[src/rtl/mips_pkg.sv]
// Shared definitions for the multicycle MIPS-subset datapath and its controller.
// Latency: none (constants, types and pure functions only).
// Backpressure: n/a.
package mips_pkg;

  // Primary opcodes (IR[31:26])
  localparam logic [5:0] OP_RTYPE = 6'b000000;
  localparam logic [5:0] OP_J     = 6'b000010;
  localparam logic [5:0] OP_JAL   = 6'b000011;
  localparam logic [5:0] OP_BEQ   = 6'b000100;
  localparam logic [5:0] OP_BNE   = 6'b000101;
  localparam logic [5:0] OP_ADDI  = 6'b001000;
  localparam logic [5:0] OP_ORI   = 6'b001101;
  localparam logic [5:0] OP_LUI   = 6'b001111;
  localparam logic [5:0] OP_LW    = 6'b100011;
  localparam logic [5:0] OP_SW    = 6'b101011;

  // R-type function codes (IR[5:0])
  localparam logic [5:0] FN_JR   = 6'b001000;
  localparam logic [5:0] FN_ADD  = 6'b100000;
  localparam logic [5:0] FN_SUB  = 6'b100010;
  localparam logic [5:0] FN_AND  = 6'b100100;
  localparam logic [5:0] FN_OR   = 6'b100101;
  localparam logic [5:0] FN_SLT  = 6'b101010;
  localparam logic [5:0] FN_SLTU = 6'b101011;

  typedef enum logic [3:0] {
    S_FETCH, S_DECODE, S_MEMADR, S_MEMRD, S_MEMWB, S_MEMWR, S_EXEC,
    S_ALUWB, S_IMMEX, S_IMMWB, S_BRANCH, S_JUMP, S_JAL, S_JR
  } state_t;

  // Datapath mux / ALU select encodings
  localparam logic [1:0] RD_RT = 2'b00, RD_RD = 2'b01, RD_RA = 2'b10;
  localparam logic [1:0] MR_ALU = 2'b00, MR_MDR = 2'b01, MR_PC = 2'b10;
  localparam logic [1:0] SB_B = 2'b00, SB_4 = 2'b01, SB_IMM = 2'b10, SB_BROFF = 2'b11;
  localparam logic [2:0] ALU_ADD = 3'b000, ALU_SUB = 3'b001, ALU_FUNCT = 3'b010,
                         ALU_OR = 3'b011, ALU_LUI = 3'b100;
  localparam logic [1:0] PC_ALU = 2'b00, PC_ALUOUT = 2'b01, PC_JUMP = 2'b10, PC_A = 2'b11;

  typedef struct packed {
    logic       pcwrite;
    logic       branch_eq;
    logic       branch_ne;
    logic       iord;
    logic       memread;
    logic       memwrite;
    logic       irwrite;
    logic       regwrite;
    logic [1:0] regdst;
    logic [1:0] memtoreg;
    logic       alusrca;
    logic [1:0] alusrcb;
    logic       zeroext;
    logic [2:0] aluop;
    logic [1:0] pcsrc;
    logic       illegal;
  } ctrl_t;

  // R-type functions the datapath implements (jr included)
  function automatic logic rtype_known(logic [5:0] fn);
    return (fn == FN_ADD) || (fn == FN_SUB) || (fn == FN_AND) || (fn == FN_OR) ||
           (fn == FN_SLT) || (fn == FN_SLTU) || (fn == FN_JR);
  endfunction

  // Whole-instruction legality as seen in DECODE
  function automatic logic instr_known(logic [5:0] op, logic [5:0] fn);
    case (op)
      OP_RTYPE:                        return rtype_known(fn);
      OP_LW, OP_SW, OP_ADDI, OP_ORI,
      OP_LUI, OP_BEQ, OP_BNE, OP_J,
      OP_JAL:                          return 1'b1;
      default:                         return 1'b0;
    endcase
  endfunction

endpackage

[src/rtl/mc_out_decode.sv]
// Combinational state(+opcode, mem_ready) to control-vector decoder.
// Latency: 0 cycles; pure decode, all-zero while reset is low.
// Backpressure: FETCH write strobes are gated by mem_ready; other states ignore it.
import mips_pkg::*;

module mc_out_decode #(
  parameter int OPW = 6
) (
  input  logic           reset,
  input  state_t         st,
  input  logic [OPW-1:0] opcode,
  input  logic [OPW-1:0] funct,
  input  logic           mem_ready,
  output ctrl_t          ctrl
);

  // Moore decode of the current state; reset low silences every strobe
  always_comb begin
    ctrl = '0;
    if (reset) begin
      case (st)
        S_FETCH: begin
          ctrl.memread = 1'b1;
          ctrl.alusrcb = SB_4;
          ctrl.irwrite = mem_ready;
          ctrl.pcwrite = mem_ready;
        end
        S_DECODE: begin
          ctrl.alusrcb = SB_BROFF;
          ctrl.illegal = !instr_known(opcode, funct);
        end
        S_MEMADR: begin
          ctrl.alusrca = 1'b1;
          ctrl.alusrcb = SB_IMM;
        end
        S_MEMRD: begin
          ctrl.iord    = 1'b1;
          ctrl.memread = 1'b1;
        end
        S_MEMWB: begin
          ctrl.regwrite = 1'b1;
          ctrl.memtoreg = MR_MDR;
        end
        S_MEMWR: begin
          ctrl.iord     = 1'b1;
          ctrl.memwrite = 1'b1;
        end
        S_EXEC: begin
          ctrl.alusrca = 1'b1;
          ctrl.aluop   = ALU_FUNCT;
        end
        S_ALUWB: begin
          ctrl.regwrite = 1'b1;
          ctrl.regdst   = RD_RD;
        end
        S_IMMEX: begin
          ctrl.alusrca = 1'b1;
          ctrl.alusrcb = SB_IMM;
          if (opcode == OP_ORI) begin
            ctrl.aluop   = ALU_OR;
            ctrl.zeroext = 1'b1;
          end else if (opcode == OP_LUI) begin
            ctrl.aluop = ALU_LUI;
          end
        end
        S_IMMWB: ctrl.regwrite = 1'b1;
        S_BRANCH: begin
          ctrl.alusrca   = 1'b1;
          ctrl.aluop     = ALU_SUB;
          ctrl.pcsrc     = PC_ALUOUT;
          ctrl.branch_eq = (opcode == OP_BEQ);
          ctrl.branch_ne = (opcode == OP_BNE);
        end
        S_JUMP: begin
          ctrl.pcwrite = 1'b1;
          ctrl.pcsrc   = PC_JUMP;
        end
        S_JAL: begin
          ctrl.pcwrite  = 1'b1;
          ctrl.pcsrc    = PC_JUMP;
          ctrl.regwrite = 1'b1;
          ctrl.regdst   = RD_RA;
          ctrl.memtoreg = MR_PC;
        end
        S_JR: begin
          ctrl.pcwrite = 1'b1;
          ctrl.pcsrc   = PC_A;
        end
        default: ctrl = '0;
      endcase
    end
  end

endmodule

[src/rtl/multicycle_controller.sv]
// Multicycle MIPS-subset control unit: state register plus next-state logic.
// Latency: lw 5, sw/R/imm 4, branch/jump 3, illegal 2 cycles with memory always ready.
// Backpressure: FETCH, MEMRD and MEMWR hold with stable strobes while mem_ready is low.
import mips_pkg::*;

module multicycle_controller #(
  parameter int OPW = 6
) (
  input  logic           clk,
  input  logic           reset,
  input  logic [OPW-1:0] opcode,
  input  logic [OPW-1:0] funct,
  input  logic           mem_ready,
  output logic           pcwrite,
  output logic           branch_eq,
  output logic           branch_ne,
  output logic           iord,
  output logic           memread,
  output logic           memwrite,
  output logic           irwrite,
  output logic           regwrite,
  output logic [1:0]     regdst,
  output logic [1:0]     memtoreg,
  output logic           alusrca,
  output logic [1:0]     alusrcb,
  output logic           zeroext,
  output logic [2:0]     aluop,
  output logic [1:0]     pcsrc,
  output logic           illegal,
  output logic [3:0]     state
);

  state_t state_q;
  state_t state_d;
  ctrl_t  ctrl;

  // Sequencing: where the current step hands over next
  always_comb begin
    state_d = state_q;
    case (state_q)
      S_FETCH:  if (mem_ready) state_d = S_DECODE;
      S_DECODE: begin
        case (opcode)
          OP_LW, OP_SW:           state_d = S_MEMADR;
          OP_ADDI, OP_ORI, OP_LUI: state_d = S_IMMEX;
          OP_BEQ, OP_BNE:         state_d = S_BRANCH;
          OP_J:                   state_d = S_JUMP;
          OP_JAL:                 state_d = S_JAL;
          OP_RTYPE: begin
            if (funct == FN_JR)          state_d = S_JR;
            else if (rtype_known(funct)) state_d = S_EXEC;
            else                         state_d = S_FETCH;
          end
          default:                state_d = S_FETCH;
        endcase
      end
      S_MEMADR: state_d = (opcode == OP_LW) ? S_MEMRD : S_MEMWR;
      S_MEMRD:  if (mem_ready) state_d = S_MEMWB;
      S_MEMWR:  if (mem_ready) state_d = S_FETCH;
      S_EXEC:   state_d = S_ALUWB;
      S_IMMEX:  state_d = S_IMMWB;
      default:  state_d = S_FETCH;
    endcase
  end

  // State register; reset low restarts at FETCH, abandoning any instruction
  always_ff @(posedge clk) begin
    if (!reset) state_q <= S_FETCH;
    else        state_q <= state_d;
  end

  mc_out_decode #(.OPW(OPW)) u_dec (
    .reset     (reset),
    .st        (state_q),
    .opcode    (opcode),
    .funct     (funct),
    .mem_ready (mem_ready),
    .ctrl      (ctrl)
  );

  assign pcwrite   = ctrl.pcwrite;
  assign branch_eq = ctrl.branch_eq;
  assign branch_ne = ctrl.branch_ne;
  assign iord      = ctrl.iord;
  assign memread   = ctrl.memread;
  assign memwrite  = ctrl.memwrite;
  assign irwrite   = ctrl.irwrite;
  assign regwrite  = ctrl.regwrite;
  assign regdst    = ctrl.regdst;
  assign memtoreg  = ctrl.memtoreg;
  assign alusrca   = ctrl.alusrca;
  assign alusrcb   = ctrl.alusrcb;
  assign zeroext   = ctrl.zeroext;
  assign aluop     = ctrl.aluop;
  assign pcsrc     = ctrl.pcsrc;
  assign illegal   = ctrl.illegal;
  // While reset is low the debug view reads FETCH regardless of the register
  assign state     = reset ? state_q : S_FETCH;

endmodule

[config.mk]
export PLATFORM = ihp-sg13g2
export DESIGN_NAME = multicycle_controller
export DESIGN_NICKNAME = d
export VERILOG_FILES = /design/src/rtl/mips_pkg.sv /design/src/rtl/mc_out_decode.sv /design/src/rtl/multicycle_controller.sv
export SDC_FILE = /design/constraint.sdc
export NUM_CORES = 1
export LEC_CHECK = 0
export ABC_CLOCK_PERIOD_IN_PS = 2300
export BUFFER_PORTS_ARGS = -buffer_cell sg13g2_buf_2
export CAP_MARGIN = 20
export CORE_AREA = 30 30 93 96
export DETAILED_ROUTE_END_ITERATION = 6
export DIE_AREA = 0 0 123 126
export PLACE_DENSITY = 0.63
export SLEW_MARGIN = 0
export SYNTH_ARGS = -nofsm -noshare
export SYNTH_HDL_FRONTEND = slang
export SYNTH_SLANG_ARGS = --single-unit
export TNS_END_PERCENT = 5
[constraint.sdc]
create_clock -name clk -period 2.3 [get_ports clk]
set_clock_uncertainty 0.2 [all_clocks]
set_input_delay 0.115 -clock clk [delete_from_list [all_inputs] [get_ports clk]]
set_output_delay 0.115 -clock clk [all_outputs]
set_load 0.03 [all_outputs]
[ihp-sg13g2_excerpts/config.mk]
# Excerpt of ihp-sg13g2/config.mk
# The design's config.mk overrides what is set with ?=.
export DONT_USE_CELLS += \
sg13g2_lgcp_1 \
sg13g2_sighold \
sg13g2_slgcp_1 \
sg13g2_dfrbp_2
export CORE_MARGIN ?= 17.5
export PLACE_DENSITY ?= 0.65
export MIN_ROUTING_LAYER    ?= Metal2
export MAX_ROUTING_LAYER    ?= Metal5
[ihp-sg13g2_excerpts/tech.lef]
# Excerpt of ihp-sg13g2/lef/sg13g2_tech.lef
LAYER Metal2
  TYPE ROUTING ;
  DIRECTION VERTICAL ;
  PITCH 0.48 ;
  WIDTH 0.20 ;
END Metal2
LAYER Metal3
  TYPE ROUTING ;
  DIRECTION HORIZONTAL ;
  PITCH 0.42 ;
  WIDTH 0.20 ;
END Metal3
LAYER Metal4
  TYPE ROUTING ;
  DIRECTION VERTICAL ;
  PITCH 0.48 ;
  WIDTH 0.20 ;
END Metal4
LAYER Metal5
  TYPE ROUTING ;
  DIRECTION HORIZONTAL ;
  PITCH 0.42 ;
  WIDTH 0.20 ;
END Metal5
# Excerpt of ihp-sg13g2/lef/sg13g2_stdcell.lef
SITE CoreSite
  CLASS CORE ;
  SIZE 0.48 BY 3.78 ;
END CoreSite
[ihp-sg13g2_excerpts/setRC.tcl]
# Excerpt of ihp-sg13g2/setRC.tcl
# kohm/um and pF/um, for estimates until the routed wires are extracted.
set_layer_rc -layer Metal2 -resistance 2.53519E-03 -capacitance 1.69121E-04
set_layer_rc -layer Metal3 -resistance 1.54329E-03 -capacitance 1.82832E-04
set_layer_rc -layer Metal4 -resistance 6.31424E-04 -capacitance 1.66454E-04
set_layer_rc -layer Metal5 -resistance 6.84051E-04 -capacitance 8.57431E-05
set_wire_rc -signal -resistance 2.07259E-03 -capacitance 1.73072E-04
set_wire_rc -clock -resistance 2.48603E-03 -capacitance 1.44812E-04
[ihp-sg13g2_excerpts/cells.lib]
/* Parts of the Liberty data used for synthesis and timing (excerpt, values as in the source). It
   holds, for a selection of cell families, the type with the most total area after synthesis of the
   first run. It also covers part of the worst setup path after synthesis of the first run. Some of
   that path's arcs have their delay table, with only the index points near the path's slews and
   loads. Everything else is left out. */
/* ihp-sg13g2/lib/sg13g2_stdcell_typ_1p20V_25C.lib */
library (sg13g2_stdcell_typ_1p20V_25C) {
  delay_model : table_lookup;
  capacitive_load_unit (1,pf);
  leakage_power_unit : "1pW";
  time_unit : "1ns";
  voltage_unit : "1V";
  nom_temperature : 25;
  nom_voltage : 1.2;
  operating_conditions (sg13g2_stdcell_typ_1p20V_25C) {
    process : 1;
    temperature : 25;
    voltage : 1.2;
  }
  lu_table_template (TIMING_DELAY_7x7ds1) {
    variable_1 : input_net_transition;
    variable_2 : total_output_net_capacitance;
  }
  cell (sg13g2_buf_1) {
    area : 7.2576;
    pin (X) {
      direction : "output";
      function : "A";
      timing () {
        related_pin : "A";
        timing_sense : positive_unate;
        timing_type : combinational;
        cell_rise (TIMING_DELAY_7x7ds1) {
          index_1 ("0.0966, 0.174, 0.3294, 0.6408");
          index_2 ("0.001, 0.0234, 0.039");
          values ( \
            "0.0829743, 0.149228, 0.192875", \
            "0.103788, 0.170779, 0.214343", \
            "0.132908, 0.202704, 0.246186", \
            "0.172056, 0.249008, 0.292117" \
          );
        }
      }
    }
    pin (A) {
      direction : "input";
      capacitance : 0.00226339;
    }
  }
  cell (sg13g2_buf_8) {
    area : 23.5872;
    cell_leakage_power : 692.69;
    pin (X) {
      direction : "output";
      function : "A";
    }
    pin (A) {
      direction : "input";
      capacitance : 0.00856578;
    }
  }
  cell (sg13g2_dfrbpq_1) {
    area : 48.9888;
    cell_leakage_power : 510.516;
    pin (Q) {
      direction : "output";
      function : "IQ";
      timing () {
        related_pin : "CLK";
        timing_sense : non_unate;
        timing_type : rising_edge;
        cell_rise (TIMING_DELAY_7x7ds1) {
          index_1 ("0.0186, 0.0966");
          index_2 ("0.0234, 0.039");
          values ( \
            "0.221556, 0.264872", \
            "0.259702, 0.303134" \
          );
        }
      }
    }
    pin (CLK) {
      direction : "input";
      capacitance : 0.00276968;
    }
    pin (D) {
      direction : "input";
      capacitance : 0.00141962;
    }
    pin (RESET_B) {
      direction : "input";
      capacitance : 0.00508666;
    }
    ff (IQ,IQN) {
      clear : "RESET_B'";
      clocked_on : "CLK";
      next_state : "D";
    }
  }
  cell (sg13g2_nand2_1) {
    area : 7.2576;
    cell_leakage_power : 81.2456;
    pin (Y) {
      direction : "output";
      function : "!(A*B)";
      timing () {
        related_pin : "A";
        timing_sense : negative_unate;
        timing_type : combinational;
        cell_fall (TIMING_DELAY_7x7ds1) {
          index_1 ("0.0186, 0.0966, 0.174");
          index_2 ("0.001, 0.0234");
          values ( \
            "0.0301493, 0.124142", \
            "0.0529312, 0.165599", \
            "0.0657727, 0.201198" \
          );
        }
      }
    }
    pin (A) {
      direction : "input";
      capacitance : 0.00288593;
    }
    pin (B) {
      direction : "input";
      capacitance : 0.00297812;
    }
  }
  cell (sg13g2_nor2_1) {
    area : 7.2576;
    cell_leakage_power : 82.9235;
    pin (Y) {
      direction : "output";
      function : "!(A+B)";
    }
    pin (A) {
      direction : "input";
      capacitance : 0.00304068;
    }
    pin (B) {
      direction : "input";
      capacitance : 0.00291906;
    }
  }
  cell (sg13g2_nor3_1) {
    area : 9.072;
    pin (Y) {
      direction : "output";
      function : "!(A+B+C)";
      timing () {
        related_pin : "C";
        timing_sense : negative_unate;
        timing_type : combinational;
        cell_rise (TIMING_DELAY_7x7ds1) {
          index_1 ("0.0186, 0.0966, 0.174");
          index_2 ("0.0234, 0.039");
          values ( \
            "0.255903, 0.392517", \
            "0.28532, 0.42247", \
            "0.315647, 0.452484" \
          );
        }
      }
    }
    pin (A) {
      direction : "input";
      capacitance : 0.00301098;
    }
    pin (B) {
      direction : "input";
      capacitance : 0.00302226;
    }
    pin (C) {
      direction : "input";
      capacitance : 0.00289876;
    }
  }
}
### After elaboration in Yosys (flattened, before gate mapping)

Cells that the tools add are included.

| storage, ports and cells | value |
|---|---|
| memories kept | 0 |
| input bits | 15 |
| latch bits | 0 |
| RAM bits | 0 |
| ROM bits | 0 |
| output and inout bits | 26 |
| flip-flop bits (word level) | 4 |

| cells by class | value |
|---|---|
| multipliers | 0 |
| order comparisons | 0 |
| add/sub/neg operators | 0 |
| reductions and logical operators | 21 |
| div/mod/pow operators | 0 |
| shift operators | 0 |
| equality and inequality tests | 32 |
| muxes and demuxes | 31 |
| bitwise operators | 0 |

Operator list:

| kind | count |
|---|---|
| 6-bit == test (second input constant) | 8 |
| 4-bit case mux with 7 select lines | 1 |
| 4-bit == test (second input constant) | 6 |
| 6-bit by 4-bit == test with 1-bit output (second input constant) | 4 |
| 4-bit case mux with 6 select lines | 1 |
| 22-bit 2-to-1 mux | 1 |
| 4-bit 2-to-1 mux | 5 |
| 4-bit by 3-bit == test with 1-bit output (second input constant) | 4 |
| 6-bit by 2-bit == test with 1-bit output (second input constant) | 2 |
| 6-bit by 3-bit == test with 1-bit output (second input constant) | 2 |
| 3-bit 2-to-1 mux | 4 |
| 2-bit case mux with 3 select lines | 2 |
| 2-bit OR reduction | 6 |
| 1-bit 2-to-1 mux | 11 |
| 3-bit case mux with 3 select lines | 1 |
| 9-bit OR reduction | 1 |
| 4-bit by 2-bit == test with 1-bit output (second input constant) | 2 |
| 2-bit case mux with 2 select lines | 2 |
| 4-bit OR reduction | 2 |
| 6-bit logical NOT | 1 |
| 1-bit logical OR | 6 |
| 2-bit != test (second input constant) | 3 |
| 3-bit OR reduction | 2 |
| 4-bit by 1-bit == test with 1-bit output (second input constant) | 1 |
| other kinds (5) | 6 |

### Depth between registers and ports, before layout

Gate-level depths: netlist of the first run.

| logic depth | value |
|---|---|
| word-level depth | 13 |
| mapped depth | 6 |
| mapped depth without buffers | 5 |

### Hierarchy

Synthesis of the first run repeated with hierarchy kept, for this count alone.

| unflattened totals | value |
|---|---|
| cells, all modules | 158 |
| area total of the unflattened synthesis | 1710.9 um^2 |

By module, submodules not included:

| module | times used | seq. area each (um^2) | area each (um^2) | cells each |
|---|---|---|---|---|
| multicycle_controller | 1 | 196.0 | 907.1 | 76 |
| mc_out_decode | 1 | 0.0 | 803.8 | 82 |

### Least setup slack after synthesis of the first run

OpenSTA, ideal clock, no wires.

| timing | value |
|---|---|
| path kind | reg-to-output |
| start | reg state_q[2] |
| end | out regdst[1] |
| data required time | 1.985 ns |
| stages on the path, launching flop included | 5 |
| arrival time | 1.099 ns |
| path slack | 0.886 ns |
| cells stage by stage | dfrbpq_1 buf_1 nand2_1 nor3_1 buf_1 |

| between the ends | value |
|---|---|
| word-level cells in the longest chain between the ends | 3 |
| elaborated cells between the ends (all ways) | 4 |

RTL lines:

| item | RTL line | source |
|---|---|---|
| start: declaration | multicycle_controller.sv:33 | `state_t state_q;` |
| start signal: assignment | multicycle_controller.sv:69 | `else state_q <= state_d;` |
| 4-bit == test or 4-bit by 3-bit == test with 1-bit output (tied branches) | mc_out_decode.sv:21 | `case (st)` |
| 2-bit case mux with 2 select lines (*) | mc_out_decode.sv:21 |  |
| 22-bit 2-to-1 mux (*) | mc_out_decode.sv:20 | `if (reset) begin` |
| end: declaration | multicycle_controller.sv:22 | `output logic [1:0] regdst,` |

Mark *: on every way between the ends. The rest lies on a longest branch, timed or not.

### Worst setup path after layout of the first run

| timing | value |
|---|---|
| start | reg state_q[1] |
| end | out regwrite |

| between the ends | value |
|---|---|
| word-level cells in the longest chain between the ends | 4 |
| elaborated cells between the ends (all ways) | 7 |

RTL lines:

| item | RTL line | source |
|---|---|---|
| 4-bit == test or 4-bit by 3-bit == test with 1-bit output (tied branches) | mc_out_decode.sv:21 |  |
| 4-bit OR reduction (no line) (*) | -- |  |
| 1-bit 2-to-1 mux (*) | mc_out_decode.sv:21 |  |
| 22-bit 2-to-1 mux (*) | mc_out_decode.sv:20 |  |
| end: declaration | multicycle_controller.sv:21 | `output logic regwrite,` |

Marks and branches as above.

### Cells and area after synthesis of the first run, for the excerpt's cell types

Cells by type:

| library cell | count | area of all instances (um^2) |
|---|---|---|
| dfrbpq_1 | 4 | 196.0 |
| nor2_1 | 22 | 159.7 |
| nor3_1 | 9 | 81.6 |
| nand2_1 | 11 | 79.8 |
| buf_8 | 3 | 70.8 |
| buf_1 | 3 | 21.8 |
| types not in the excerpt (27) | 81 | 865.3 |
| total | 133 | 1474.9 |

### Cell delays on the worst setup path before layout of the first run

OpenSTA, ideal clock, no wires.

| launch | value |
|---|---|
| path kind | reg-to-output |
| clock arrival at the launching flip-flop | 0.0000 ns |

Arc by arc:

| library cell | timing arc | transitions | input slew (ns) | fanout | output load (pF) | arc delay (ns) | output arrival (ns) |
|---|---|---|---|---|---|---|---|
| dfrbpq_1 | CLK -> Q | rise -> rise | 0.0000 | 7 | 0.0256 | 0.2187 | 0.2187 |
| buf_1 | A -> X | rise -> rise | 0.1121 | 10 | 0.0330 | 0.1805 | 0.3992 |
| nand2_1 | A -> Y | rise -> fall | 0.1430 | 3 | 0.0090 | 0.1054 | 0.5046 |
| nor3_1 | C -> Y | fall -> rise | 0.0824 | 2 | 0.0323 | 0.3581 | 0.8628 |
| buf_1 | A -> X | rise -> rise | 0.4308 | 1 | 0.0300 | 0.2361 | 1.0989 |

| at the end point | value |
|---|---|
| arrival time | 1.0989 ns |
| data required time | 1.9850 ns |
| path slack | 0.8861 ns |

==> key figures, run 1 <==
Die
  – Die area: 15500 µm²
  – Die Ht: 126 µm
  – IO Count: 41
  – Site Rows: 17
  – Die X: 123 µm
  – N_taps: 0
  – Core Box Area: 4010 µm²
  – Initial Util: 36.8%

Finish
  – FILL cells: 276
  – Multi-input combinational cell area: 1110 µm²
  – Max FFs per register: 4
  – Non-Filler Instances: 181
  – Antenna diodes: 0
  – Largest regs: state_q (4)
  – Final Cell Area: 1850 µm²
  – Area Growth Syn to Fin: 25.2%
  – Share of post-route cells with drive strength above 1: 28.2%
  – Largest Register: state_q
  – Register area: 196 µm²
  – Fin nets: 198

Worst setup path
  – RR Endpoint: state_q[1]
  – Slowest stage delay, CP: 0.23 ns
  – Depth of the most critical reg-to-reg path: 6
  – WP data required: 1.99 ns
  – Crit-path slowest cell: dfrbpq_1
  – CP Launch Type: flip-flop
  – Worst path bufs/invs: 3
  – Crit end category: primary output
  – Worst EP arrival: 1.26 ns
  – CP most frequent cell: buf_1
  – Reg2Reg Setup Slack: 0.84 ns
  – CP max FO: 8
  – Worst r2r src: state_q[1]
  – Cell Chain, Critical Path: buf_1, buf_1, nand2_1, o21ai_1, a22oi_1, nor2_1, buf_2
  – Crit-path leading delay family: buffers and inverters
  – Crit Path Class: reg -> out

Synth
  – Top-count cell post-synth: nor2_1
  – Leading cell types by count after synthesis: nor2_1 (22), nand2_1 (11), nor3_1 (9)
  – Main synth FF type: dfrbpq_1
  – Yosys top cell by area: dfrbpq_1
  – Synth warn: 1
  – Synth Cell Area: 1480 µm²
  – Area share of the largest cell type after synthesis: 13.3%
  – Synth area leaders: dfrbpq_1 (13%), nor2_1 (11%), nor3_1 (5.5%)
  – Synth Instances: 133
  – Cell variety after synth: 33
  – Syn Area/Cell: 11.1 µm²
  – #FFs+latches synth: 4
  – Post-synthesis sequential area ratio: 13.3%

Global routing
  – First-pass GRT wire length: 6950 µm
  – Pin count of the biggest net entering global routing: 9
  – Vias in the first global route: 1077
  – Antenna violations before repair: 0
  – Grt ovf: 0
  – Overall routing resource usage: 3.90%

Min path
  – Hold Path Class: in -> reg
  – Hold_sp: mem_ready
  – Worst Hold Path EP: state_q[0]
  – Hold depth: 3

Clock tree
  – Clock latency on the worst-skew pair: 0.14 ns
  – Max clock buf depth: 2
  – # resized after CTS: 0
  – # clock sinks: 4
  – Num CTS Buffers: 3
  – CTS tree: done
  – CTS HTree Levels: 1
  – CTS Root Cell: buf_2
  – Clk slew on worst S/H paths: 0.03 ns
  – CTS Hold Bufs: 0
  – Post-CTS Setup Repair Bufs: 0

Power and ir drop
  – Peak supply drop: 2330 µV
  – Leak Pwr: 139 nW
  – Power Density: 274 nW/µm²
  – Power, Total: 0.506 mW

Routing
  – First drt pass iteration count: 4
  – Metal4 routed WL: 129 µm
  – Drt initial violations: 78
  – Wire length on Metal2: 2320 µm
  – Via density: 6.09
  – Routed WL: 4620 µm
  – Remaining antenna violation count after routing: 0
  – Via count: 1103
  – Routed wire per std cell: 25.5 µm
  – Metal3 wire length: 2170 µm
  – # DRC: 0

Timing
  – Fin Setup TNS: 0 ns
  – Max-slew violations: 0
  – Max-fanout violation count: 0
  – Min cycle time layout: 1.58 ns
  – Tightest Pin Transition: 0.220 ns
  – Slew HR: 91.2%
  – Final period util: 68.6%
  – Final setup vio count: 0
  – RSZ-0062 raised after global routing: false
  – Final hold violation count: 0
  – Achievable Freq: 634 MHz

Placement
  – Routability cong.: 0.553
  – Post-DP HPWL: 4020 µm
  – Placed cells: 178
  – Placement Cell Area: 1820 µm²
  – IO buf count: 40

Outcome
  – Outcome: finished, final reports clean

Flow run
  – Max-Cap Viols: 0
## cell families after synthesis
| kind of cell | count (synthesis) | share of synthesized area, % |
|---|---|---|
| XOR/XNOR | 4 | 3.94 |
| AO/OA/AOI/OAI | 26 | 18.8 |
| flip-flops | 4 | 13.3 |
| multiplexers | 2 | 2.46 |
| buffers and inverters | 17 | 11.2 |
| other | 1 | 0.492 |
| AND/OR/NAND/NOR | 79 | 49.8 |
## layer usage
metal   GRT usage (%)  vias to the layer above  share of wire, %
Metal5              0                        -                 0
Metal3           6.30                       31                47
Metal2           9.74                      511                50
Metal4              0                        0               2.8
Metal1              -                      561                 -
## worst register-to-register path: cells and delay by family (launching register included)
kind	cells	stage delay (ns)
buf+inv	2	0.36
simple gates	2	0.28
compound gates	2	0.26
flops	1	0.23
## layout make-up
cell class	count	share of cell area, %
sequential	4	10.6
tie	4	1.57
multi-input combinational	111	59.9
inverter	8	2.46
timing repair buffer	51	24.0
clock buffer	3	1.47
## placed cells by master, fill, tap and decap left out
cell | Yosys | layout
tiehi | 1 | 4
a22oi_1 | 5 | 5
a21o_1 | 3 | 3
nor4_2 | 3 | 3
nand4_1 | 5 | 5
or2_1 | 6 | 6
nand3_1 | 2 | 2
and4_1 | 1 | 1
buf_2 | 3 | 43
xnor2_1 | 2 | 2
nor2_2 | 1 | 1
a21oi_1 | 7 | 7
nand3b_1 | 1 | 1
xor2_1 | 2 | 2
mux2_1 | 2 | 2
inv_1 | 7 | 7
buf_1 | 3 | 11
nor3_1 | 9 | 9
nand2_2 | 1 | 1
nor4_1 | 2 | 2
and3_1 | 1 | 1
nor2b_1 | 4 | 4
and2_1 | 1 | 1
nor2_1 | 22 | 22
or3_1 | 1 | 1
nor2b_2 | 2 | 2
inv_2 | 1 | 1
nand2b_1 | 6 | 6
o21ai_1 | 7 | 7
dfrbpq_1 | 4 | 4
nand2_1 | 11 | 11
a221oi_1 | 4 | 4
## report_power, final
| group | total, mW | switching, mW | internal [mW] |
|---|---|---|---|
| clock | 0.0439 | 0.0184 | 0.0254 |
| sequential | 0.129 | 0.0111 | 0.118 |
| combinational | 0.333 | 0.212 | 0.121 |
## per-stage QoR
step | worst slack, ns | utilization [%] | hold WS [ns]
2_1_floorplan | 0.886 | - | 0.0686
6_report | 0.722 | 46.1 | 0.0745
3_5_place_dp | 0.869 | 45.4 | 0.193
5_1_grt | 0.631 | 46.1 | 0.0734
3_3_place_gp | 0.914 | 45.4 | 0.196
4_1_cts | 0.750 | 46.1 | 0.0740
## how the worst max path moves through the flow
stage                           from         end  slack, ns  cells past startpoint
final                     state_q[1]    regwrite       0.72                      7
after floorplan           state_q[2]   regdst[1]       0.89                      4
after global placement    state_q[3]  state_q[2]       0.91                      6
after CTS                 state_q[1]    regwrite       0.75                      7
after global routing      state_q[1]    aluop[1]       0.63                      6
after detailed placement  state_q[1]  state_q[1]       0.87                      6
Note: power is estimated with default switching activity, not from simulation.
==> run 2: changes to the inputs <==
--- a/config.mk
+++ b/config.mk
@@ -5,13 +5,13 @@
 export SDC_FILE = /design/constraint.sdc
 export NUM_CORES = 1
 export LEC_CHECK = 0
-export ABC_CLOCK_PERIOD_IN_PS = 2300
+export ABC_CLOCK_PERIOD_IN_PS = 1360
 export BUFFER_PORTS_ARGS = -buffer_cell sg13g2_buf_2
 export CAP_MARGIN = 20
 export CORE_AREA = 30 30 93 96
 export DETAILED_ROUTE_END_ITERATION = 6
 export DIE_AREA = 0 0 123 126
-export PLACE_DENSITY = 0.63
+export PLACE_DENSITY = 0.65
 export SLEW_MARGIN = 0
 export SYNTH_ARGS = -nofsm -noshare
 export SYNTH_HDL_FRONTEND = slang
==> constraint.sdc (replaced) <==
create_clock -name clk -period 1.36 [get_ports clk]
set_clock_uncertainty 0.2 [all_clocks]
set_input_delay 0.068 -clock clk [delete_from_list [all_inputs] [get_ports clk]]
set_output_delay 0.068 -clock clk [all_outputs]
set_load 0.03 [all_outputs]
==> key figures, run 2 (same netlist as run 1, synthesis figures left out) <==
Outcome
  – Outcome: finished, final reports clean

Placement
  – Routability cong.: 0.561
  – Pre-CTS WS: 0.0747 ns
  – Post-DP HPWL: 3930 µm
  – IO buf count: 40

Power and ir drop
  – Leak Pwr: 134 nW
  – Peak supply drop: 3210 µV
  – Power Density: 462 nW/µm²

Finish
  – Share of post-route cells with drive strength above 1: 32.0%
  – Multi-input combinational cell area: 1120 µm²
  – Largest Register: state_q
  – Area Growth Syn to Fin: 35.5%
  – Largest regs: state_q (4)
  – Commonest non-fill, non-tap cell in the layout: buf_2
  – FILL cells: 262
  – Max FFs per register: 4
  – Register area: 203 µm²
  – Fin nets: 211
  – Antenna diodes: 0
  – Most frequent cells in the layout: buf_2 (45), nor2_1 (21), buf_1 (20)

Worst setup path
  – Crit end category: primary output
  – CP Launch Type: flip-flop
  – WP data required: 1.09 ns
  – Depth of the most critical reg-to-reg path: 6
  – Slowest stage delay, CP: 0.22 ns
  – RR Endpoint: state_q[2]
  – Cell Chain, Critical Path: buf_1, nor2_1, nand3_1, nor3_1, buf_2
  – Worst path bufs/invs: 2
  – Crit-path slowest cell: dfrbpq_2
  – Crit-path leading delay family: simple AND/OR/NAND/NOR gates
  – CP max FO: 7
  – Crit Path Class: reg -> out
  – Worst EP arrival: 1.09 ns
  – Reg2Reg Setup Slack: 0.07 ns
  – Worst r2r src: state_q[3]

Routing
  – Drt initial violations: 37
  – Via density: 5.73
  – First drt pass iteration count: 4
  – Routed WL: 4700 µm
  – Remaining antenna violation count after routing: 0
  – Routed wire per std cell: 24.2 µm
  – Via count: 1112
  – # DRC: 0

Die
  – Initial Util: 36.8%
  – Die area: 15500 µm²
  – Core Box Area: 4010 µm²
  – IO Count: 41
  – Die Ht: 126 µm
  – Die X: 123 µm
  – Site Rows: 17
  – N_taps: 0

Clock tree
  – Max clock buf depth: 2
  – Clk slew on worst S/H paths: 0.03 ns
  – # clock sinks: 4
  – CTS HTree Levels: 1
  – Clock latency on the worst-skew pair: 0.13 ns
  – Num CTS Buffers: 3
  – CTS Hold Bufs: 0
  – CTS tree: done
  – CTS Root Cell: buf_2

Timing
  – Tightest Pin Transition: 0.221 ns
  – Final setup vio count: 0
  – Achievable Freq: 738 MHz
  – Min cycle time layout: 1.36 ns
  – Final hold violation count: 0
  – Post-layout worst setup margin: 0.00458 ns
  – RSZ-0062 raised after global routing: true
  – Final period util: 99.7%
  – Max-fanout violation count: 0
  – WHS: 0.0333 ns
  – Slew HR: 91.2%
  – Max-slew violations: 0

Global routing
  – Pin count of the biggest net entering global routing: 9
  – Overall routing resource usage: 3.90%
  – Antenna violations before repair: 0
  – Vias in the first global route: 1144
  – Grt ovf: 0
  – First-pass GRT wire length: 7020 µm

Min path
  – Hold Path Class: in -> reg
  – Worst Hold Path EP: state_q[2]
  – Hold_sp: mem_ready
  – Hold depth: 3

Flow run
  – Max-Cap Viols: 0
==> run 2: cell types whose count changed in the layout (fill, tap and decap cells not counted) <==
cell      change
nor2b_2       +1
buf_2         +2
nor3_1        -1
buf_1         +9
dfrbpq_1      -4
nor2b_1       -1
nor2_2        +1
nor2_1        -1
dfrbpq_2      +4
nor3_2        +1
buf_8         +2
==> run 2: layer usage <==
layer / GRT usage, % / routed length (µm)
Metal2: 9.41 / 2480
Metal3: 6.55 / 2120
Metal4: 0 / 102
Metal5: 0 / 0
==> run 2: worst max path at each step <==
stage / startpoint / to / slack, ns / cells after the start
floorplan: state_q[2] / regdst[1] / 0.16 / 4
CTS: state_q[1] / aluop[1] / 0.002 / 6
finish: state_q[1] / illegal / 0.005 / 5
detailed placement: state_q[1] / state_q[2] / 0.07 / 6
global placement: state_q[1] / state_q[2] / 0.11 / 6
global route: state_q[1] / illegal / -0.09 / 5
==> run 2: worst min-delay path, delay by kind of cell <==
family,cells,cell delay [ns]
buf+inv,1,0.09
simple gates,1,0.07
compound gates,1,0.07
==> run 2: layout make-up <==
type	count	share of cell area [%]
tie cells	4	1.45
repair buffers	64	28.7
inverters	8	2.27
multi-input cells	111	56.1
clock buffers	3	1.36
flip-flops and latches	4	10.2
==> run 2: power breakdown <==
group / switching [mW] / internal (mW) / total (mW)
clock: 0.0261 / 0.0429 / 0.0692
sequential: 0.0312 / 0.206 / 0.237
combinational: 0.367 / 0.251 / 0.617
==> run 2: per-stage QoR <==
stage,util (%),cell area (µm²),std cells,power (mW),setup TNS (ns)
after floorplan,-,1500,136,0.637,0
after global placement,46.6,1870,183,0.788,0
after detailed placement,46.6,1870,183,0.794,0
after CTS,47.4,1900,186,0.872,0
after global routing,49.9,2000,194,0.986,-0.318
final,49.9,2000,194,0.924,0
==> run 2: what timing repair did <==
action / 4_1_cts / 5_1_grt
setup buffers: 0 / 8
endpoints found under the setup margin: 5 / 10
gates cloned: 0 / 0
pin swaps: 2 / 6
resized for setup: 3 / 9
